`config.mk`:
```
export PLATFORM = ihp-sg13g2
export DESIGN_NAME = avalon_st_sink_fifo_flat
export DESIGN_NICKNAME = d
export VERILOG_FILES = /design/src/rtl/avalon_st_sink_fifo_pkg.sv /design/src/rtl/avalon_st_sink_fifo_if.sv /design/src/rtl/avalon_st_fifo_mem.sv /design/src/rtl/avalon_st_sink_fifo.sv /design/src/flat_wrapper.sv
export SDC_FILE = /design/constraint.sdc
export NUM_CORES = 1
export LEC_CHECK = 0
export ABC_CLOCK_PERIOD_IN_PS = 1100
export BUFFER_PORTS_ARGS = -buffer_cell sg13g2_buf_2
export CORE_AREA = 20 20 162 165
export CTS_CLUSTER_DIAMETER = 120
export DETAILED_ROUTE_END_ITERATION = 8
export DIE_AREA = 0 0 182 185
export PLACE_DENSITY = 0.71
export SYNTH_ARGS = -nofsm -noshare
export SYNTH_HDL_FRONTEND = slang
export SYNTH_SLANG_ARGS = --single-unit
```
`constraint.sdc`:
```
create_clock -name clk -period 1.1 [get_ports clk]
set_input_delay 0.055 -clock clk [delete_from_list [all_inputs] [get_ports clk]]
set_output_delay 0.055 -clock clk [all_outputs]
set_load 0.02 [all_outputs]
```
`src/rtl/avalon_st_sink_fifo_pkg.sv`:
```
// rtl/avalon_st_sink_fifo_pkg.sv - shared framing FSM encodings and helpers
package avalon_st_sink_fifo_pkg;

  typedef enum logic {
    ST_SEEK  = 1'b0,
    ST_FRAME = 1'b1
  } frame_state_e;

  function automatic logic [15:0] sat_inc16(input logic [15:0] v);
    return (v == 16'hFFFF) ? v : v + 16'd1;
  endfunction

endpackage

```
`src/rtl/avalon_st_sink_fifo_if.sv`:
```
// rtl/avalon_st_sink_fifo_if.sv - sink-side and IP-side beat streams of the sink FIFO
interface avalon_st_sink_fifo_if #(
  parameter int DATA_WIDTH = 16
);
  logic                  snk_valid;
  logic                  snk_ready;
  logic [DATA_WIDTH-1:0] snk_data;
  logic                  snk_sop;
  logic                  snk_eop;
  logic                  out_valid;
  logic                  out_ready;
  logic [DATA_WIDTH-1:0] out_data;
  logic                  out_sop;
  logic                  out_eop;

  modport slave (
    input  snk_valid, snk_data, snk_sop, snk_eop, out_ready,
    output snk_ready, out_valid, out_data, out_sop, out_eop
  );

  modport master (
    output snk_valid, snk_data, snk_sop, snk_eop, out_ready,
    input  snk_ready, out_valid, out_data, out_sop, out_eop
  );
endinterface

```
`src/rtl/avalon_st_fifo_mem.sv`:
```
// rtl/avalon_st_fifo_mem.sv - DEPTH-entry register FIFO with wrapping pointers and explicit level
module avalon_st_fifo_mem #(
  parameter int DW    = 18,
  parameter int DEPTH = 4,
  parameter int LVL_W = $clog2(DEPTH) + 1
) (
  input  logic             clk,
  input  logic             reset,
  input  logic             i_wr_en,
  input  logic [DW-1:0]    i_wr_data,
  input  logic             i_rd_en,
  output logic [DW-1:0]    o_rd_data,
  output logic [LVL_W-1:0] o_level
);
  localparam int PTR_W = $clog2(DEPTH);

  logic [DW-1:0]    r_mem [DEPTH];
  logic [PTR_W-1:0] r_wr_ptr;
  logic [PTR_W-1:0] r_rd_ptr;
  logic [LVL_W-1:0] r_level;

  // Pointers are exactly log2(DEPTH) wide so they wrap for free; level disambiguates full/empty.
  always_ff @(posedge clk or negedge reset) begin
    if (!reset) begin
      for (int i = 0; i < DEPTH; i++) r_mem[i] <= '0;
      r_wr_ptr <= '0;
      r_rd_ptr <= '0;
      r_level  <= '0;
    end else begin
      if (i_wr_en) begin
        r_mem[r_wr_ptr] <= i_wr_data;
        r_wr_ptr        <= r_wr_ptr + PTR_W'(1);
      end
      if (i_rd_en) begin
        r_rd_ptr <= r_rd_ptr + PTR_W'(1);
      end
      case ({i_wr_en, i_rd_en})
        2'b10:   r_level <= r_level + LVL_W'(1);
        2'b01:   r_level <= r_level - LVL_W'(1);
        default: r_level <= r_level;
      endcase
    end
  end

  assign o_rd_data = r_mem[r_rd_ptr];
  assign o_level   = r_level;
endmodule

```
`src/rtl/avalon_st_sink_fifo.sv`:
```
// rtl/avalon_st_sink_fifo.sv - Avalon-ST sink front end: buffering, backpressure, frame checking
module avalon_st_sink_fifo
  import avalon_st_sink_fifo_pkg::*;
#(
  parameter int DATA_WIDTH  = 16,
  parameter int DEPTH       = 4,
  parameter int FRAME_BEATS = 0,
  parameter int CNT_WIDTH   = 20
) (
  input  logic                     clk,
  input  logic                     reset,
  avalon_st_sink_fifo_if.slave     bus,
  output logic [$clog2(DEPTH):0]   level,
  output logic                     frame_err,
  output logic [15:0]              err_count
);
  localparam int LVL_W = $clog2(DEPTH) + 1;
  localparam int DW    = DATA_WIDTH + 2;
  localparam logic [LVL_W-1:0]   FULL_LVL  = LVL_W'(DEPTH);
  localparam logic [CNT_WIDTH:0] FB_TARGET = (CNT_WIDTH + 1)'(FRAME_BEATS);
  localparam logic               LEN_CHK   = (FRAME_BEATS != 0);
  localparam logic               ONE_BAD   = (FRAME_BEATS != 0) && (FRAME_BEATS != 1);

  frame_state_e         r_state;
  frame_state_e         w_state_nxt;
  logic [CNT_WIDTH-1:0] r_cnt;
  logic [CNT_WIDTH-1:0] w_cnt_nxt;
  logic [CNT_WIDTH:0]   w_cnt_plus;
  logic                 r_snk_ready;
  logic                 r_frame_err;
  logic [15:0]          r_err_count;
  logic                 w_accept;
  logic                 w_pop;
  logic                 w_write;
  logic                 w_err;
  logic [LVL_W-1:0]     w_level;
  logic [LVL_W-1:0]     w_level_nxt;
  logic [DW-1:0]        w_rd_data;

  assign w_accept   = bus.snk_valid & r_snk_ready;
  assign w_pop      = bus.out_valid & bus.out_ready;
  assign w_cnt_plus = {1'b0, r_cnt} + (CNT_WIDTH + 1)'(1);

  avalon_st_fifo_mem #(
    .DW    (DW),
    .DEPTH (DEPTH),
    .LVL_W (LVL_W)
  ) u_mem (
    .clk       (clk),
    .reset     (reset),
    .i_wr_en   (w_write),
    .i_wr_data ({bus.snk_sop, bus.snk_eop, bus.snk_data}),
    .i_rd_en   (w_pop),
    .o_rd_data (w_rd_data),
    .o_level   (w_level)
  );

  // Ready is registered off the next level so it is low throughout reset and never sees out_ready.
  assign w_level_nxt = w_level + LVL_W'(w_write) - LVL_W'(w_pop);

  always_ff @(posedge clk or negedge reset) begin
    if (!reset) begin
      r_snk_ready <= 1'b0;
      r_frame_err <= 1'b0;
      r_err_count <= '0;
    end else begin
      r_snk_ready <= (w_level_nxt != FULL_LVL);
      r_frame_err <= w_err;
      if (w_err) r_err_count <= sat_inc16(r_err_count);
    end
  end

  always_ff @(posedge clk or negedge reset) begin
    if (!reset) begin
      r_state <= ST_SEEK;
      r_cnt   <= '0;
    end else begin
      r_state <= w_state_nxt;
      r_cnt   <= w_cnt_nxt;
    end
  end

  always_comb begin
    w_state_nxt = r_state;
    if (w_accept) begin
      case (r_state)
        ST_SEEK:  if (bus.snk_sop && !bus.snk_eop) w_state_nxt = ST_FRAME;
        ST_FRAME: if (bus.snk_eop)                 w_state_nxt = ST_SEEK;
        default:                                   w_state_nxt = ST_SEEK;
      endcase
    end
  end

  // Beats outside a frame without SOP are consumed but never written.
  always_comb begin
    w_write   = 1'b0;
    w_err     = 1'b0;
    w_cnt_nxt = r_cnt;
    if (w_accept) begin
      case (r_state)
        ST_SEEK: begin
          if (bus.snk_sop) begin
            w_write = 1'b1;
            if (bus.snk_eop) w_err     = ONE_BAD;
            else             w_cnt_nxt = CNT_WIDTH'(1);
          end
        end
        ST_FRAME: begin
          w_write = 1'b1;
          if (bus.snk_sop) begin
            w_err     = 1'b1;
            w_cnt_nxt = CNT_WIDTH'(1);
          end else if (bus.snk_eop) begin
            w_err = LEN_CHK && (w_cnt_plus != FB_TARGET);
          end else if (r_cnt != '1) begin
            w_cnt_nxt = w_cnt_plus[CNT_WIDTH-1:0];
          end
        end
        default: w_write = 1'b0;
      endcase
    end
  end

  assign bus.snk_ready = r_snk_ready;
  assign bus.out_valid = (w_level != '0);
  assign bus.out_sop   = w_rd_data[DW-1];
  assign bus.out_eop   = w_rd_data[DW-2];
  assign bus.out_data  = w_rd_data[DATA_WIDTH-1:0];
  assign level         = w_level;
  assign frame_err     = r_frame_err;
  assign err_count     = r_err_count;
endmodule

```
`src/flat_wrapper.sv`:
```
// flat-port wrapper written by rule: the top's interface ports become plain ports
module avalon_st_sink_fifo_flat import avalon_st_sink_fifo_pkg::*;
#(
  parameter int DATA_WIDTH  = 16,
  parameter int DEPTH       = 4,
  parameter int FRAME_BEATS = 0,
  parameter int CNT_WIDTH   = 20
)
  (clk, reset, level, frame_err, err_count, bus_snk_valid, bus_snk_data, bus_snk_sop, bus_snk_eop, bus_out_ready, bus_snk_ready, bus_out_valid, bus_out_data, bus_out_sop, bus_out_eop);
  avalon_st_sink_fifo_if #(.DATA_WIDTH(DATA_WIDTH)) bus_i ();
  input  logic clk;
  input  logic reset;
  output logic [$clog2(DEPTH):0] level;
  output logic frame_err;
  output logic [15:0] err_count;
  input wire logic [$bits(bus_i.snk_valid)-1:0] bus_snk_valid;
  input wire logic [$bits(bus_i.snk_data)-1:0] bus_snk_data;
  input wire logic [$bits(bus_i.snk_sop)-1:0] bus_snk_sop;
  input wire logic [$bits(bus_i.snk_eop)-1:0] bus_snk_eop;
  input wire logic [$bits(bus_i.out_ready)-1:0] bus_out_ready;
  output wire logic [$bits(bus_i.snk_ready)-1:0] bus_snk_ready;
  output wire logic [$bits(bus_i.out_valid)-1:0] bus_out_valid;
  output wire logic [$bits(bus_i.out_data)-1:0] bus_out_data;
  output wire logic [$bits(bus_i.out_sop)-1:0] bus_out_sop;
  output wire logic [$bits(bus_i.out_eop)-1:0] bus_out_eop;
  assign bus_i.snk_valid = bus_snk_valid;
  assign bus_i.snk_data = bus_snk_data;
  assign bus_i.snk_sop = bus_snk_sop;
  assign bus_i.snk_eop = bus_snk_eop;
  assign bus_i.out_ready = bus_out_ready;
  assign bus_snk_ready = bus_i.snk_ready;
  assign bus_out_valid = bus_i.out_valid;
  assign bus_out_data = bus_i.out_data;
  assign bus_out_sop = bus_i.out_sop;
  assign bus_out_eop = bus_i.out_eop;
  avalon_st_sink_fifo #(.DATA_WIDTH(DATA_WIDTH), .DEPTH(DEPTH), .FRAME_BEATS(FRAME_BEATS), .CNT_WIDTH(CNT_WIDTH)) u_core (.clk(clk), .reset(reset), .bus(bus_i), .level(level), .frame_err(frame_err), .err_count(err_count));
endmodule
```
`ihp-sg13g2_excerpts/config.mk`:
```
# From ihp-sg13g2/config.mk (excerpt)
# The design's config.mk overrides what is set with ?=.
export DONT_USE_CELLS += \
sg13g2_lgcp_1 \
sg13g2_sighold \
sg13g2_slgcp_1 \
sg13g2_dfrbp_2
export CORE_MARGIN ?= 17.5
export PLACE_DENSITY ?= 0.65
export MIN_ROUTING_LAYER    ?= Metal2
export MAX_ROUTING_LAYER    ?= Metal5
```
`ihp-sg13g2_excerpts/tech.lef`:
```
# From ihp-sg13g2/lef/sg13g2_tech.lef (excerpt)
LAYER Metal1
  TYPE ROUTING ;
  DIRECTION HORIZONTAL ;
  PITCH 0.42 ;
  WIDTH 0.16 ;
END Metal1
LAYER Metal2
  TYPE ROUTING ;
  DIRECTION VERTICAL ;
  PITCH 0.48 ;
  WIDTH 0.20 ;
END Metal2
LAYER Metal3
  TYPE ROUTING ;
  DIRECTION HORIZONTAL ;
  PITCH 0.42 ;
  WIDTH 0.20 ;
END Metal3
LAYER Metal4
  TYPE ROUTING ;
  DIRECTION VERTICAL ;
  PITCH 0.48 ;
  WIDTH 0.20 ;
END Metal4
LAYER Metal5
  TYPE ROUTING ;
  DIRECTION HORIZONTAL ;
  PITCH 0.42 ;
  WIDTH 0.20 ;
END Metal5
# From ihp-sg13g2/lef/sg13g2_stdcell.lef (excerpt)
SITE CoreSite
  CLASS CORE ;
  SIZE 0.48 BY 3.78 ;
END CoreSite
```
`ihp-sg13g2_excerpts/setRC.tcl`:
```
# From ihp-sg13g2/setRC.tcl (excerpt)
# kohm/um and pF/um, for estimates until the routed wires are extracted.
set_layer_rc -layer Metal2 -resistance 2.53519E-03 -capacitance 1.69121E-04
set_layer_rc -layer Metal3 -resistance 1.54329E-03 -capacitance 1.82832E-04
set_layer_rc -layer Metal4 -resistance 6.31424E-04 -capacitance 1.66454E-04
set_layer_rc -layer Metal5 -resistance 6.84051E-04 -capacitance 8.57431E-05
set_wire_rc -signal -resistance 2.07259E-03 -capacitance 1.73072E-04
set_wire_rc -clock -resistance 2.48603E-03 -capacitance 1.44812E-04
```
`ihp-sg13g2_excerpts/cells.lib`:
```
/* Excerpt of the cell library that the flow read, with its values unchanged. Cells: for some kinds
   of gate, the type with the most total area after synthesis of the first run. It also covers part
   of the worst setup path after synthesis of the first run. Delay tables are given for some arcs of
   that path, cut to the rows and columns near its slews and loads. Of an arc's conditions, only
   those that set its delay on the path are kept. The other tables are samples, cut to their first
   index points. Other cells, attributes and tables are omitted. */
/* ihp-sg13g2/lib/sg13g2_stdcell_typ_1p20V_25C.lib */
library (sg13g2_stdcell_typ_1p20V_25C) {
  delay_model : table_lookup;
  capacitive_load_unit (1,pf);
  leakage_power_unit : "1pW";
  time_unit : "1ns";
  voltage_unit : "1V";
  input_threshold_pct_fall : 50;
  input_threshold_pct_rise : 50;
  nom_temperature : 25;
  nom_voltage : 1.2;
  output_threshold_pct_fall : 50;
  output_threshold_pct_rise : 50;
  slew_lower_threshold_pct_fall : 20;
  slew_lower_threshold_pct_rise : 20;
  slew_upper_threshold_pct_fall : 80;
  slew_upper_threshold_pct_rise : 80;
  operating_conditions (sg13g2_stdcell_typ_1p20V_25C) {
    process : 1;
    temperature : 25;
    voltage : 1.2;
  }
  power_lut_template (POWER_7x7ds1) {
    variable_1 : input_transition_time;
    variable_2 : total_output_net_capacitance;
  }
  lu_table_template (TIMING_DELAY_7x7ds1) {
    variable_1 : input_net_transition;
    variable_2 : total_output_net_capacitance;
  }
  power_lut_template (passive_POWER_7x1ds1) {
    variable_1 : input_transition_time;
  }
  cell (sg13g2_a21oi_1) {
    area : 9.072;
    cell_leakage_power : 114.477;
    pin (Y) {
      direction : "output";
      function : "!((A1*A2)+B1)";
    }
    pin (A1) {
      direction : "input";
      capacitance : 0.00301392;
    }
    pin (A2) {
      direction : "input";
      capacitance : 0.00304949;
    }
    pin (B1) {
      direction : "input";
      capacitance : 0.00287829;
    }
  }
  cell (sg13g2_and4_1) {
    area : 14.5152;
    pin (X) {
      direction : "output";
      function : "(A*B*C*D)";
      timing () {
        related_pin : "D";
        timing_sense : positive_unate;
        timing_type : combinational;
        cell_rise (TIMING_DELAY_7x7ds1) {
          index_1 ("0.0186, 0.0966, 0.174, 0.3294");
          index_2 ("0.001, 0.0234");
          values ( \
            "0.139669, 0.222515", \
            "0.167619, 0.250848", \
            "0.188147, 0.272422", \
            "0.219707, 0.306693" \
          );
        }
      }
    }
    pin (A) {
      direction : "input";
      capacitance : 0.00236977;
    }
    pin (B) {
      direction : "input";
      capacitance : 0.00249579;
    }
    pin (C) {
      direction : "input";
      capacitance : 0.00249119;
    }
    pin (D) {
      direction : "input";
      capacitance : 0.00249915;
    }
  }
  cell (sg13g2_dfrbpq_1) {
    area : 48.9888;
    cell_leakage_power : 510.516;
    pin (Q) {
      direction : "output";
      function : "IQ";
      timing () {
        related_pin : "CLK";
        timing_sense : non_unate;
        timing_type : rising_edge;
        cell_rise (TIMING_DELAY_7x7ds1) {
          index_1 ("0.0186, 0.0966, 0.174");
          index_2 ("0.0234, 0.039, 0.0648");
          values ( \
            "0.221556, 0.264872, 0.336742", \
            "0.259702, 0.303134, 0.374646", \
            "0.28525, 0.328671, 0.400172" \
          );
        }
      }
    }
    pin (CLK) {
      direction : "input";
      capacitance : 0.00276968;
      internal_power () {
        rise_power (passive_POWER_7x1ds1) {
          index_1 ("0.0186, 0.0966, 0.174");
          values ( \
            "0.0110468, 0.0106605, 0.0106869" \
          );
        }
      }
    }
    pin (D) {
      direction : "input";
      capacitance : 0.00141962;
    }
    pin (RESET_B) {
      direction : "input";
      capacitance : 0.00508666;
    }
    ff (IQ,IQN) {
      clear : "RESET_B'";
      clocked_on : "CLK";
      next_state : "D";
    }
  }
  cell (sg13g2_mux2_1) {
    area : 18.144;
    cell_leakage_power : 246.339;
    pin (X) {
      direction : "output";
      function : "(!S*A0)+(S*A1)";
      timing () {
        related_pin : "S";
        timing_sense : negative_unate;
        timing_type : combinational;
        when : "(A0 * !A1)";
        cell_fall (TIMING_DELAY_7x7ds1) {
          index_1 ("0.0186, 0.0966");
          index_2 ("0.001, 0.0234, 0.039");
          values ( \
            "0.138607, 0.204684, 0.240811", \
            "0.171992, 0.237997, 0.274246" \
          );
        }
      }
      internal_power () {
        related_pin : "S";
        rise_power (POWER_7x7ds1) {
          index_1 ("0.0186, 0.0966, 0.174");
          index_2 ("0.001, 0.0234");
          values ( \
            "0.00907677, 0.00945737", \
            "0.00898543, 0.00934673", \
            "0.00895423, 0.00924473" \
          );
        }
      }
    }
    pin (A0) {
      direction : "input";
      capacitance : 0.00278055;
    }
    pin (A1) {
      direction : "input";
      capacitance : 0.00288461;
    }
    pin (S) {
      direction : "input";
      capacitance : 0.00505031;
    }
  }
  cell (sg13g2_nand4_1) {
    area : 10.8864;
    pin (Y) {
      direction : "output";
      function : "!(A*B*C*D)";
      timing () {
        related_pin : "D";
        timing_sense : negative_unate;
        timing_type : combinational;
        cell_fall (TIMING_DELAY_7x7ds1) {
          index_1 ("0.0966, 0.174, 0.3294");
          index_2 ("0.001, 0.0234");
          values ( \
            "0.108794, 0.289985", \
            "0.1265, 0.313436", \
            "0.15249, 0.354015" \
          );
        }
      }
    }
    pin (A) {
      direction : "input";
      capacitance : 0.00287103;
    }
    pin (B) {
      direction : "input";
      capacitance : 0.00301034;
    }
    pin (C) {
      direction : "input";
      capacitance : 0.00302907;
    }
    pin (D) {
      direction : "input";
      capacitance : 0.00299934;
    }
  }
  cell (sg13g2_nor4_2) {
    area : 21.7728;
    pin (Y) {
      direction : "output";
      function : "!(A+B+C+D)";
      timing () {
        related_pin : "B";
        timing_sense : negative_unate;
        timing_type : combinational;
        cell_rise (TIMING_DELAY_7x7ds1) {
          index_1 ("0.174, 0.3294");
          index_2 ("0.001, 0.0468, 0.078");
          values ( \
            "0.148284, 0.429142, 0.614416", \
            "0.171035, 0.469407, 0.655678" \
          );
        }
      }
    }
    pin (A) {
      direction : "input";
      capacitance : 0.00575888;
    }
    pin (B) {
      direction : "input";
      capacitance : 0.00571716;
    }
    pin (C) {
      direction : "input";
      capacitance : 0.00567206;
    }
    pin (D) {
      direction : "input";
      capacitance : 0.00553397;
    }
  }
}
```
[Cells and area after synthesis of the first run, for the excerpt's cell types]
Cells by type
  dfrbpq_1: count 98, area of all instances 4800.9 um^2
  mux2_1: count 74, area of all instances 1342.7 um^2
  a21oi_1: count 12, area of all instances 108.9 um^2
  nand4_1: count 5, area of all instances 54.4 um^2
  nor4_2: count 1, area of all instances 21.8 um^2
  and4_1: count 1, area of all instances 14.5 um^2
  types not in the excerpt (24): count 111, area of all instances 1598.5 um^2
  all cells: count 302, area of all instances 7941.6 um^2

[Cell delays on the worst setup path before layout of the first run]
OpenSTA, ideal clock, no wires.
Start of the path
  path kind: reg-to-reg
  launch clock arrival: 0.0000 ns
Arcs
  dfrbpq_1: timing arc CLK to Q, edges rise to rise, input transition 0.0000 ns, load capacitance 0.0322 pF, arc delay 0.2368 ns
  nand4_1: timing arc D to Y, edges rise to fall, input transition 0.1383 ns, load capacitance 0.0195 pF, arc delay 0.2706 ns
  nor4_2: timing arc B to Y, edges fall to rise, input transition 0.2491 ns, load capacitance 0.0111 pF, arc delay 0.2231 ns
  and4_1: timing arc D to X, edges rise to rise, input transition 0.1690 ns, load capacitance 0.0080 pF, arc delay 0.2130 ns
  mux2_1: timing arc S to X, edges rise to fall, input transition 0.0596 ns, load capacitance 0.0014 pF, arc delay 0.1574 ns
At the end point
  data arrival time: 1.1008 ns
  required time: 0.9777 ns
  path slack: -0.1232 ns

==> run_summary.xml, run 1 <==
<?xml version="1.0" encoding="UTF-8"?>
<metrics>
  <group name="status">
    <metric name="outcome" unit="">finished, violations left</metric>
    <metric name="failing_checks" unit="">max-fanout violations, negative setup slack</metric>
  </group>
  <group name="placement">
    <metric name="buffer_ports.inserted" unit="">61</metric>
    <metric name="post-place-cells" unit="">408</metric>
    <metric name="pre_cts_ws" unit="ns">-0.0245</metric>
    <metric name="hpwl" unit="um">10200</metric>
    <metric name="gp_congestion" unit="">0.492</metric>
    <metric name="place_area" unit="um^2">8990</metric>
  </group>
  <group name="sta">
    <metric name="hold_slack" unit="ns">0.0356</metric>
    <metric name="timing.fmax" unit="MHz">903</metric>
    <metric name="drv_fanout" unit="">1</metric>
    <metric name="final.setup.worst_slack" unit="ns">-0.00746</metric>
    <metric name="setup_viol" unit="">5</metric>
    <metric name="worst_slew_pin_slew" unit="ns">0.235</metric>
    <metric name="timing.setup.tns" unit="ns">-0.0243</metric>
    <metric name="timing_max_transition_violations_final" unit="">0</metric>
    <metric name="relSlewSlack" unit="%">90.6</metric>
    <metric name="grt_setup_unrepaired" unit="">yes</metric>
    <metric name="post-route-period-util" unit="%">101</metric>
    <metric name="period_needed" unit="ns">1.11</metric>
    <metric name="clock_skew" unit="ns">0.0117</metric>
    <metric name="hold_violations" unit="">0</metric>
  </group>
  <group name="min_path">
    <metric name="hp-class" unit="">in -&gt; async</metric>
  </group>
  <group name="global_route">
    <metric name="global_route_wire_length_before_repair" unit="um">21900</metric>
    <metric name="gr-usage-all-layers" unit="%">5.77</metric>
    <metric name="grt_overflow_total" unit="">0</metric>
    <metric name="grt_max_degree" unit="">17</metric>
    <metric name="antenna_found_initial" unit="">0</metric>
    <metric name="grt_pass1_vias" unit="">3180</metric>
  </group>
  <group name="critical_path">
    <metric name="required" unit="ns">1.28</metric>
    <metric name="cp-end-kind" unit="">register</metric>
    <metric name="timing.reg2reg.setup_slack" unit="ns">-0.007</metric>
    <metric name="worstPathMaxFanout" unit="">8</metric>
    <metric name="critPathLaunchType" unit="">register</metric>
    <metric name="timing.critical_path.arrival" unit="ns">1.29</metric>
    <metric name="timing_worst_setup_path_type" unit="">reg -&gt; reg</metric>
  </group>
  <group name="die">
    <metric name="ios" unit="">62</metric>
    <metric name="die_height" unit="um">185</metric>
    <metric name="initial_core_util" unit="%">40.1</metric>
    <metric name="fp.coreArea" unit="um^2">19800</metric>
    <metric name="num_rows" unit="">37</metric>
    <metric name="die-area" unit="um^2">33700</metric>
    <metric name="number_of_tap_cells_added_at_floorplan" unit="">0</metric>
    <metric name="die_w" unit="um">182</metric>
  </group>
  <group name="drt">
    <metric name="drt_pass1_iterations" unit="">4</metric>
    <metric name="drt-wirelength-per-cell" unit="um">29.9</metric>
    <metric name="route.antenna.remaining_nets" unit="">0</metric>
    <metric name="vias_per_cell" unit="">6.13</metric>
    <metric name="drt_first_iter_violations" unit="">133</metric>
    <metric name="finalWirelength" unit="um">13900</metric>
    <metric name="remaining_drc_errors" unit="">0</metric>
    <metric name="detailroute.via_count" unit="">2850</metric>
  </group>
  <group name="logic_synthesis">
    <metric name="synth_compound_gate_area_share" unit="%">2.35</metric>
    <metric name="ys_types" unit="">30</metric>
    <metric name="syn_avg_cell_area" unit="um^2">26.3</metric>
    <metric name="synth.mux.area_fraction" unit="%">26.5</metric>
    <metric name="netlist_area" unit="um^2">7940</metric>
    <metric name="synth_fp_nets" unit="">324</metric>
    <metric name="flop_and_latch_count_out_of_synthesis" unit="">98</metric>
    <metric name="synth_simple_gate_area_share" unit="%">6.95</metric>
    <metric name="synth.yosys.seq_area_share" unit="%">60.5</metric>
    <metric name="synthesis.yosys.warnings" unit="">1</metric>
    <metric name="combinational_family_with_the_most_area_after_synthesis" unit="">multiplexers</metric>
    <metric name="synth_xor_xnor_area_share" unit="%">1.64</metric>
    <metric name="synth_cells" unit="">302</metric>
  </group>
  <group name="finish">
    <metric name="area_growth_from_synthesis_to_final_layout" unit="%">30.2</metric>
    <metric name="utilization" unit="%">52.2</metric>
    <metric name="finish.instance_area" unit="um^2">10300</metric>
    <metric name="fillCellCount" unit="">1029</metric>
    <metric name="post_layout_nonfiller_instances" unit="">465</metric>
    <metric name="num-nets-final" unit="">475</metric>
    <metric name="n_antenna_cell" unit="">0</metric>
    <metric name="post_route_cells_drive_above_1_share" unit="%">27.5</metric>
  </group>
  <group name="power_and_ir_drop">
    <metric name="total_chip_power" unit="mW">15.2</metric>
    <metric name="cellPowerDensity" unit="nW/um^2">1470</metric>
    <metric name="vdd_drop_max" unit="mV">24.2</metric>
    <metric name="total_leakage_power" unit="nW">681</metric>
  </group>
  <group name="clock_network">
    <metric name="clk_root_buffer_cell" unit="">sg13g2_buf_8</metric>
    <metric name="clkSlewWorstSetupHoldPaths" unit="ns">0.03</metric>
    <metric name="cts.sinks" unit="">98</metric>
    <metric name="cts_buffer_depth" unit="">2</metric>
    <metric name="worstSkewPairLatency" unit="ns">0.30</metric>
    <metric name="cts.htree.levels" unit="">4</metric>
    <metric name="cts_buffer_count" unit="">17</metric>
    <metric name="tritoncts_clock_tree" unit="">built</metric>
  </group>
  <group name="flow_run">
    <metric name="max_cap_violations" unit="">0</metric>
  </group>
</metrics>
cells in the final DEF (no fill, tap or decap), drive strengths merged, types with 5 or more instances in the layout:
cell / count
mux4: 18
and2: 5
dfrbpq: 98
mux2: 78
dlygate4sd3: 19
nand4: 5
nand2: 6
buf: 143
a21oi: 12
inv: 23
nor4: 6
nor2: 10
xnor2: 7
nand3: 8
flip-flops by register name, summed over array words and instances (netlist names):
name and cells:
u_core.frame_err 1, u_core.bus.snk_ready 1, u_core.r_state 1, u_core.u_mem.o_level 3, u_core.err_count 16, u_core.u_mem.r_wr_ptr 2
u_core.u_mem.r_mem 72, u_core.u_mem.r_rd_ptr 2
path summary, 6_finish.rpt:
| kind | from | depth (start not counted) | endpoint |
|---|---|---|---|
| worst max-delay path | u_core.r_state$_DFFE_PN0P_ | 7 | u_core.u_mem.r_mem[44]$_DFFE_PN0P_ |
| worst min-delay path | reset | 1 | u_core.err_count[7]$_DFFE_PN0P_ |
| worst max register to register | u_core.r_state$_DFFE_PN0P_ | 7 | u_core.u_mem.r_mem[44]$_DFFE_PN0P_ |
| worst min register to register | u_core.err_count[15]$_DFFE_PN0P_ | 1 | u_core.err_count[15]$_DFFE_PN0P_ |
| max in group asynchronous | reset | 3 | u_core.u_mem.r_mem[43]$_DFFE_PN0P_ |
| min in group clk | bus_snk_sop | 3 | u_core.u_mem.r_mem[53]$_DFFE_PN0P_ |
critical path, stage by stage (launching register included):
cell and delay (ns):
sg13g2_dfrbpq_2 0.19, sg13g2_buf_8 0.07, sg13g2_or2_2 0.08, sg13g2_nand3_1 0.15
sg13g2_nor2_2 0.15, sg13g2_buf_8 0.13, sg13g2_buf_16 0.08, sg13g2_mux2_1 0.15
layer usage:
layer	up-vias	track usage, %	routed length [um]
Metal4	0	0	66
Metal3	16	9.60	6520
Metal5	-	0	0
Metal1	1520	-	-
Metal2	1314	14.0	7330
cells in the mapped netlist:
cell,instances,area (um^2)
sg13g2_a21o_1,1,12.7
sg13g2_a21oi_1,12,109
sg13g2_a221oi_1,2,29.0
sg13g2_and2_1,5,45.4
sg13g2_and3_1,1,12.7
sg13g2_and4_1,1,14.5
sg13g2_buf_1,5,36.3
sg13g2_buf_2,7,63.5
sg13g2_buf_4,1,14.5
sg13g2_dfrbpq_1,98,4800
sg13g2_inv_1,9,49.0
sg13g2_mux2_1,74,1340
sg13g2_mux2_2,4,79.8
sg13g2_mux4_1,18,686
sg13g2_nand2_1,6,43.5
sg13g2_nand2b_1,4,36.3
sg13g2_nand3_1,8,72.6
sg13g2_nand3b_1,1,12.7
sg13g2_nand4_1,5,54.4
sg13g2_nor2_1,10,72.6
sg13g2_nor2b_1,3,27.2
sg13g2_nor3_1,3,27.2
sg13g2_nor3_2,1,16.3
sg13g2_nor4_1,5,54.4
sg13g2_nor4_2,1,21.8
sg13g2_o21ai_1,4,36.3
sg13g2_or2_1,2,18.1
sg13g2_or2_2,2,21.8
sg13g2_xnor2_1,7,102
sg13g2_xor2_1,2,29.0
layout make-up:
cell class	count	area, um^2	area share (%)
timing repair buffer	145	1650	16.0
multi-input combinational	182	3000	29.0
sequential	98	4820	46.6
inverter	9	49.0	0.474
clock buffer	17	749	7.25
clock inverter	14	76.2	0.737
report_power, final:
group	switching [mW]	total (mW)	internal, mW
clock network	1.09	3.31	2.21
registers	0.623	7.58	6.96
logic	1.70	4.31	2.61
total	3.42	15.2	11.8
logic make-up after synthesis:
logic type             count (synthesis)
multiplexers                          96
XOR/XNOR                               9
buffers and inverters                 22
AO/OA/AOI/OAI                         19
flip-flops                            98
AND/OR/NAND/NOR                       58
what timing repair did:
action                     4_1_cts  5_1_grt
setup endpoints to repair       32       66
hold endpoints to repair        71        0
pin swaps                        1       10
gates cloned                     0        0
gates resized for setup          8       18
setup buffers                    0        8
hold buffers                    19        0
(Power assumes the default switching activity.)
==> run 2: changes to the inputs <==
--- a/config.mk
+++ b/config.mk
@@ -7,11 +7,12 @@
 export LEC_CHECK = 0
 export ABC_CLOCK_PERIOD_IN_PS = 1100
 export BUFFER_PORTS_ARGS = -buffer_cell sg13g2_buf_2
-export CORE_AREA = 20 20 162 165
+export CORE_AREA = 20 20 172 175
 export CTS_CLUSTER_DIAMETER = 120
 export DETAILED_ROUTE_END_ITERATION = 8
-export DIE_AREA = 0 0 182 185
-export PLACE_DENSITY = 0.71
+export DIE_AREA = 0 0 192 195
+export HOLD_SLACK_MARGIN = 0.05
+export PLACE_DENSITY = 0.65
 export SYNTH_ARGS = -nofsm -noshare
 export SYNTH_HDL_FRONTEND = slang
 export SYNTH_SLANG_ARGS = --single-unit
==> run_summary.xml, run 2 (synthesis gave the netlist of run 1 again) <==
<?xml version="1.0" encoding="UTF-8"?>
<metrics>
  <group name="sta">
    <metric name="worst_slew_pin_slew" unit="ns">0.232</metric>
    <metric name="relSlewSlack" unit="%">90.7</metric>
    <metric name="timing.fmax" unit="MHz">945</metric>
    <metric name="hold_slack" unit="ns">0.0906</metric>
    <metric name="period_needed" unit="ns">1.06</metric>
    <metric name="clock_skew" unit="ns">0.0140</metric>
    <metric name="setup_viol" unit="">0</metric>
    <metric name="hold_violations" unit="">0</metric>
    <metric name="drv_fanout" unit="">1</metric>
    <metric name="post-route-period-util" unit="%">96.2</metric>
    <metric name="grt_setup_unrepaired" unit="">yes</metric>
    <metric name="timing_max_transition_violations_final" unit="">0</metric>
  </group>
  <group name="critical_path">
    <metric name="timing.reg2reg.setup_slack" unit="ns">0.05</metric>
    <metric name="required" unit="ns">1.04</metric>
    <metric name="worstRegToRegCells" unit="">6</metric>
    <metric name="timing.critical_path.arrival" unit="ns">1.00</metric>
    <metric name="cp-end-kind" unit="">output port</metric>
    <metric name="rr_startpoint" unit="">u_core.bus.snk_ready$_DFF_PN0_</metric>
    <metric name="timing_worst_setup_path_type" unit="">reg -&gt; out</metric>
    <metric name="start_point_of_the_critical_path" unit="">u_core.u_mem.r_rd_ptr[0]$_DFFE_PN0P_</metric>
    <metric name="critPathLaunchType" unit="">register</metric>
    <metric name="crit_path_end" unit="">bus_out_data[0]</metric>
    <metric name="reg2reg_to" unit="">u_core.err_count[13]$_DFFE_PN0P_</metric>
    <metric name="worstPathMaxFanout" unit="">7</metric>
  </group>
  <group name="global_route">
    <metric name="grt_pass1_vias" unit="">3228</metric>
    <metric name="grt_overflow_total" unit="">0</metric>
    <metric name="gr-usage-all-layers" unit="%">5.16</metric>
    <metric name="antenna_found_initial" unit="">0</metric>
    <metric name="grt_max_degree" unit="">17</metric>
    <metric name="global_route_wire_length_before_repair" unit="um">21700</metric>
  </group>
  <group name="status">
    <metric name="outcome" unit="">finished, violations left</metric>
    <metric name="failing_checks" unit="">max-fanout violations</metric>
  </group>
  <group name="clock_network">
    <metric name="clk_root_buffer_cell" unit="">sg13g2_buf_8</metric>
    <metric name="cts_buffer_depth" unit="">2</metric>
    <metric name="cts.sinks" unit="">98</metric>
    <metric name="worstSkewPairLatency" unit="ns">0.30</metric>
    <metric name="clkSlewWorstSetupHoldPaths" unit="ns">0.03</metric>
    <metric name="cts.htree.levels" unit="">4</metric>
    <metric name="cts_buffer_count" unit="">17</metric>
    <metric name="tritoncts_clock_tree" unit="">built</metric>
  </group>
  <group name="drt">
    <metric name="vias_per_cell" unit="">6.07</metric>
    <metric name="finalWirelength" unit="um">14200</metric>
    <metric name="wl_metal2" unit="um">7420</metric>
    <metric name="drt-wirelength-per-cell" unit="um">30.5</metric>
    <metric name="detailroute.via_count" unit="">2824</metric>
    <metric name="drt_pass1_iterations" unit="">4</metric>
    <metric name="drt_first_iter_violations" unit="">102</metric>
    <metric name="metal3_wirelength" unit="um">6690</metric>
    <metric name="route.antenna.remaining_nets" unit="">0</metric>
    <metric name="remaining_drc_errors" unit="">0</metric>
    <metric name="metal4_length" unit="um">63</metric>
  </group>
  <group name="placement">
    <metric name="post-place-cells" unit="">405</metric>
    <metric name="buffer_ports.inserted" unit="">61</metric>
    <metric name="hpwl" unit="um">10500</metric>
    <metric name="gp_congestion" unit="">0.483</metric>
  </group>
  <group name="die">
    <metric name="number_of_tap_cells_added_at_floorplan" unit="">0</metric>
    <metric name="num_rows" unit="">40</metric>
    <metric name="fp.coreArea" unit="um^2">22900</metric>
    <metric name="die_w" unit="um">192</metric>
    <metric name="die_height" unit="um">195</metric>
    <metric name="initial_core_util" unit="%">34.6</metric>
    <metric name="ios" unit="">62</metric>
    <metric name="die-area" unit="um^2">37400</metric>
  </group>
  <group name="finish">
    <metric name="mostFrequentLayoutCell" unit="">sg13g2_dfrbpq_1</metric>
    <metric name="utilization" unit="%">45.2</metric>
    <metric name="num-nets-final" unit="">475</metric>
    <metric name="post_layout_nonfiller_instances" unit="">465</metric>
    <metric name="area_growth_from_synthesis_to_final_layout" unit="%">30.5</metric>
    <metric name="post_route_cells_drive_above_1_share" unit="%">28.2</metric>
    <metric name="most-common-layout-cells" unit="">sg13g2_dfrbpq_1 (91), sg13g2_mux2_1 (74), sg13g2_buf_2 (72)</metric>
    <metric name="n_antenna_cell" unit="">0</metric>
    <metric name="regMostFlops" unit="">u_core.u_mem.r_mem</metric>
    <metric name="storage_cell_area" unit="um^2">4810</metric>
    <metric name="flip_flop_count_of_the_largest_register_all_copies_and_words_added" unit="">72</metric>
    <metric name="fillCellCount" unit="">1296</metric>
    <metric name="area_of_the_multi_input_gates" unit="um^2">3020</metric>
  </group>
  <group name="min_path">
    <metric name="hp-class" unit="">in -&gt; reg</metric>
  </group>
  <group name="power_and_ir_drop">
    <metric name="total_leakage_power" unit="nW">873</metric>
    <metric name="total_chip_power" unit="mW">15.2</metric>
    <metric name="vdd_drop_max" unit="mV">13.2</metric>
    <metric name="cellPowerDensity" unit="nW/um^2">1470</metric>
  </group>
  <group name="flow_run">
    <metric name="max_cap_violations" unit="">0</metric>
  </group>
</metrics>
run 2: repair_timing:
action                                 CTS  global route
hold buffers                            20             0
endpoints found under the hold margin   74             0
cloned                                   0             0
setup endpoints to repair               21            77
pin swaps                                0             9
gates resized for setup                  6            14
setup buffers                            2             7
run 2: report_power, final:
| part | switching [mW] | internal [mW] | total [mW] |
|---|---|---|---|
| clock network | 1.08 | 2.22 | 3.30 |
| logic | 1.74 | 2.62 | 4.36 |
| registers | 0.581 | 6.96 | 7.54 |
run 2: critical path, stage by stage, from the launching register on:
cell	delay, ns
sg13g2_dfrbpq_2	0.21
sg13g2_buf_8	0.09
sg13g2_buf_16	0.08
sg13g2_mux4_1	0.23
sg13g2_buf_2	0.10
run 2: worst min-delay path by stage:
stage             startpoint                          to  slack (ns)  cells past startpoint
2_1_floorplan    bus_snk_eop  u_core.r_state$_DFFE_PN0P_        0.13                      1
3_3_place_gp     bus_snk_eop  u_core.r_state$_DFFE_PN0P_        0.26                      2
3_5_place_dp     bus_snk_eop  u_core.r_state$_DFFE_PN0P_        0.26                      2
4_1_cts        bus_snk_valid  u_core.frame_err$_DFF_PN0_        0.08                      4
5_1_grt        bus_snk_valid  u_core.frame_err$_DFF_PN0_        0.09                      4
6_report       bus_snk_valid  u_core.frame_err$_DFF_PN0_        0.09                      4
run 2: layout make-up:
cell class | count | area share (%)
multi-input combinational | 182 | 29.1
clock buffer | 17 | 7.23
inverter | 9 | 0.473
clock inverter | 14 | 0.735
sequential | 98 | 46.4
timing repair buffer | 145 | 16.0
run 2: metrics by stage:
step | setup WS, ns | area [um^2] | TNS [ns]
2_1_floorplan | -0.0389 | 7970 | -0.0389
5_1_grt | -0.0513 | 10400 | -0.281
6_report | 0.0414 | 10400 | 0
3_5_place_dp | -0.0175 | 8990 | -0.122
4_1_cts | 0.000162 | 10200 | 0
3_3_place_gp | 0.0229 | 8990 | 0
run 2: per-layer routing:
| metal | up-vias | GRT usage (%) | part of all wire, % |
|---|---|---|---|
| Metal1 | 1521 | - | - |
| Metal2 | 1292 | 11.8 | 52 |
| Metal3 | 11 | 9.06 | 47 |
| Metal4 | 0 | 0 | 0.44 |
| Metal5 | - | 0 | 0 |
==> run 3: changes to the inputs <==
--- a/config.mk
+++ b/config.mk
@@ -7,12 +7,12 @@
 export LEC_CHECK = 0
 export ABC_CLOCK_PERIOD_IN_PS = 1100
 export BUFFER_PORTS_ARGS = -buffer_cell sg13g2_buf_2
-export CORE_AREA = 20 20 172 175
+export CORE_AREA = 20 20 128 238
 export CTS_CLUSTER_DIAMETER = 120
 export DETAILED_ROUTE_END_ITERATION = 8
-export DIE_AREA = 0 0 192 195
+export DIE_AREA = 0 0 148 258
 export HOLD_SLACK_MARGIN = 0.05
-export PLACE_DENSITY = 0.65
+export PLACE_DENSITY = 0.64
 export SYNTH_ARGS = -nofsm -noshare
 export SYNTH_HDL_FRONTEND = slang
 export SYNTH_SLANG_ARGS = --single-unit
==> run_summary.xml, run 3 (synthesis gave the netlist of run 1 again) <==
<?xml version="1.0" encoding="UTF-8"?>
<metrics>
  <group name="die">
    <metric name="number_of_tap_cells_added_at_floorplan" unit="">0</metric>
    <metric name="fp.coreArea" unit="um^2">22800</metric>
    <metric name="die-area" unit="um^2">38200</metric>
    <metric name="die_w" unit="um">148</metric>
    <metric name="initial_core_util" unit="%">34.9</metric>
    <metric name="num_rows" unit="">56</metric>
    <metric name="ios" unit="">62</metric>
    <metric name="die_height" unit="um">258</metric>
  </group>
  <group name="sta">
    <metric name="hold_violations" unit="">0</metric>
    <metric name="worst_slew_pin_slew" unit="ns">0.227</metric>
    <metric name="relSlewSlack" unit="%">90.9</metric>
    <metric name="timing.setup.tns" unit="ns">-0.00261</metric>
    <metric name="timing_max_transition_violations_final" unit="">0</metric>
    <metric name="grt_setup_unrepaired" unit="">yes</metric>
    <metric name="period_needed" unit="ns">1.10</metric>
    <metric name="final.setup.worst_slack" unit="ns">-0.00261</metric>
    <metric name="drv_fanout" unit="">1</metric>
    <metric name="clock_skew" unit="ns">0.00365</metric>
    <metric name="post-route-period-util" unit="%">100</metric>
    <metric name="hold_slack" unit="ns">0.123</metric>
    <metric name="setup_viol" unit="">1</metric>
    <metric name="timing.fmax" unit="MHz">907</metric>
  </group>
  <group name="finish">
    <metric name="flip_flop_count_of_the_largest_register_all_copies_and_words_added" unit="">72</metric>
    <metric name="post_route_cells_drive_above_1_share" unit="%">28.3</metric>
    <metric name="n_antenna_cell" unit="">0</metric>
    <metric name="area_growth_from_synthesis_to_final_layout" unit="%">31.7</metric>
    <metric name="most-common-layout-cells" unit="">sg13g2_dfrbpq_1 (91), sg13g2_mux2_1 (74), sg13g2_buf_2 (73)</metric>
    <metric name="mostFrequentLayoutCell" unit="">sg13g2_dfrbpq_1</metric>
    <metric name="regMostFlops" unit="">u_core.u_mem.r_mem</metric>
    <metric name="num-nets-final" unit="">483</metric>
  </group>
  <group name="clock_network">
    <metric name="clkSlewWorstSetupHoldPaths" unit="ns">0.03</metric>
    <metric name="tritoncts_clock_tree" unit="">built</metric>
    <metric name="cts_buffer_count" unit="">17</metric>
    <metric name="cts_buffer_depth" unit="">2</metric>
    <metric name="clk_root_buffer_cell" unit="">sg13g2_buf_8</metric>
    <metric name="worstSkewPairLatency" unit="ns">0.29</metric>
    <metric name="cts.sinks" unit="">98</metric>
    <metric name="cts.htree.levels" unit="">4</metric>
  </group>
  <group name="power_and_ir_drop">
    <metric name="swShare" unit="%">22.5</metric>
    <metric name="vdd_drop_max" unit="mV">13.2</metric>
    <metric name="power.internal" unit="mW">11.9</metric>
    <metric name="cellPowerDensity" unit="nW/um^2">1470</metric>
    <metric name="power.share.combinational" unit="%">29.6</metric>
    <metric name="sequential_power_share" unit="%">49.2</metric>
    <metric name="clock_share_of_power" unit="%">21.2</metric>
    <metric name="total_leakage_power" unit="nW">858</metric>
    <metric name="netSwitchingPower" unit="mW">3.46</metric>
  </group>
  <group name="drt">
    <metric name="remaining_drc_errors" unit="">0</metric>
    <metric name="top_signal_layer_used" unit="">Metal4</metric>
    <metric name="detailroute.via_count" unit="">2887</metric>
    <metric name="metal4_length" unit="um">283</metric>
    <metric name="drt-wirelength-per-cell" unit="um">30.4</metric>
    <metric name="wl_metal2" unit="um">8180</metric>
    <metric name="drt_first_iter_violations" unit="">112</metric>
    <metric name="route.antenna.remaining_nets" unit="">0</metric>
    <metric name="drt_pass1_iterations" unit="">4</metric>
    <metric name="vias_per_cell" unit="">6.10</metric>
    <metric name="metal3_wirelength" unit="um">5900</metric>
    <metric name="finalWirelength" unit="um">14400</metric>
  </group>
  <group name="min_path">
    <metric name="hp-class" unit="">in -&gt; reg</metric>
  </group>
  <group name="status">
    <metric name="failing_checks" unit="">max-fanout violations, negative setup slack</metric>
    <metric name="outcome" unit="">finished, violations left</metric>
  </group>
  <group name="critical_path">
    <metric name="crit_slowest_cell" unit="">sg13g2_dfrbpq_2</metric>
    <metric name="start_point_of_the_critical_path" unit="">u_core.err_count[3]$_DFFE_PN0P_</metric>
    <metric name="timing.reg2reg.setup_slack" unit="ns">-0.003</metric>
    <metric name="worstRegToRegCells" unit="">6</metric>
    <metric name="cp_common_cell" unit="">sg13g2_buf_2</metric>
    <metric name="crit_path_end" unit="">u_core.err_count[13]$_DFFE_PN0P_</metric>
    <metric name="critical-path-top-delay-family" unit="">simple AND/OR/NAND/NOR gates</metric>
    <metric name="required" unit="ns">1.28</metric>
    <metric name="worstPathMaxFanout" unit="">3</metric>
    <metric name="timing.critical_path.arrival" unit="ns">1.28</metric>
    <metric name="critical_path.max_stage_delay" unit="ns">0.19</metric>
    <metric name="worstSetupPathDepth" unit="">6</metric>
    <metric name="worstPathCellList" unit="">nand4_1 -&gt; buf_2 -&gt; nor4_2 -&gt; buf_2 -&gt; nand3_1 -&gt; mux2_1</metric>
    <metric name="timing_worst_setup_path_type" unit="">reg -&gt; reg</metric>
    <metric name="rr_startpoint" unit="">u_core.err_count[3]$_DFFE_PN0P_</metric>
    <metric name="cp-end-kind" unit="">register</metric>
    <metric name="critPathLaunchType" unit="">register</metric>
    <metric name="reg2reg_to" unit="">u_core.err_count[13]$_DFFE_PN0P_</metric>
    <metric name="critical_path_buf_inv_count" unit="">2</metric>
  </group>
  <group name="global_route">
    <metric name="grt_pass1_vias" unit="">3124</metric>
    <metric name="grt_overflow_total" unit="">0</metric>
    <metric name="gr-usage-all-layers" unit="%">5.39</metric>
    <metric name="global_route_wire_length_before_repair" unit="um">22300</metric>
    <metric name="antenna_found_initial" unit="">0</metric>
    <metric name="grt_max_degree" unit="">17</metric>
  </group>
  <group name="placement">
    <metric name="buffer_ports.inserted" unit="">61</metric>
    <metric name="hpwl" unit="um">11100</metric>
    <metric name="gp_congestion" unit="">0.514</metric>
  </group>
  <group name="flow_run">
    <metric name="max_cap_violations" unit="">0</metric>
  </group>
</metrics>
==> run 3: what timing repair did <==
action                     CTS  global route
hold buffers                19             0
setup buffers                1            13
setup endpoints to repair   20            47
pin swaps                    1             6
hold endpoints to repair    73             0
gates resized for setup     14            17
cloned                       0             0
==> run 3: cell type report <==
class | instances | area [um^2]
Inverter | 9 | 49.0
Sequential cell | 98 | 4810
Multi-Input combinational cell | 182 | 3030
Timing Repair Buffer | 153 | 1750
Fill cell | 1269 | 12300
Clock inverter | 14 | 76.2
Clock buffer | 17 | 749
==> run 3: through the flow <==
step           power (mW)  instances  cell area (um^2)  setup WS [ns]  utilization (%)
2_1_floorplan        10.3        302              7970        -0.0389                -
4_1_cts              15.3        460             10200       0.000236             44.9
6_report             15.4        473             10500       -0.00261             46.0
5_1_grt              16.1        473             10500        -0.0493             46.0
3_3_place_gp         11.8        409              9010         0.0163             39.6
3_5_place_dp         11.9        409              9010        -0.0142             39.6
==> run 3: worst min path at each step <==
stage	start	to	slack, ns	cells after the start
after global routing	bus_snk_sop	u_core.r_state$_DFFE_PN0P_	0.14	4
after global placement	bus_snk_eop	u_core.r_state$_DFFE_PN0P_	0.25	2
after CTS	bus_snk_sop	u_core.r_state$_DFFE_PN0P_	0.10	4
after floorplan	bus_snk_eop	u_core.r_state$_DFFE_PN0P_	0.13	1
after detailed placement	bus_snk_eop	u_core.r_state$_DFFE_PN0P_	0.25	2
final	bus_snk_sop	u_core.r_state$_DFFE_PN0P_	0.12	4
==> run 3: worst register-to-register path, stage by stage, from the launching register on <==
cell and delay, ns:
sg13g2_dfrbpq_2 0.19, sg13g2_nand4_1 0.15, sg13g2_buf_2 0.12, sg13g2_nor4_2 0.16, sg13g2_buf_2 0.12, sg13g2_nand3_1 0.10
sg13g2_mux2_1 0.15
==> run 3: routing by layer <==
| layer | GRT usage, % | vias up |
|---|---|---|
| Metal3 | 7.71 | 31 |
| Metal5 | 0 | - |
| Metal1 | - | 1542 |
| Metal4 | 0 | 0 |
| Metal2 | 14.7 | 1314 |
==> run 3: power by group through the flow <==
stage	Clock (mW)	Sequential (mW)	Combinational, mW
finish	3.27	7.58	4.56
global route	3.45	7.73	4.91
floorplan	0	7.46	2.79
CTS	3.32	7.60	4.43
detailed placement	0	7.61	4.26
global placement	0	7.55	4.23
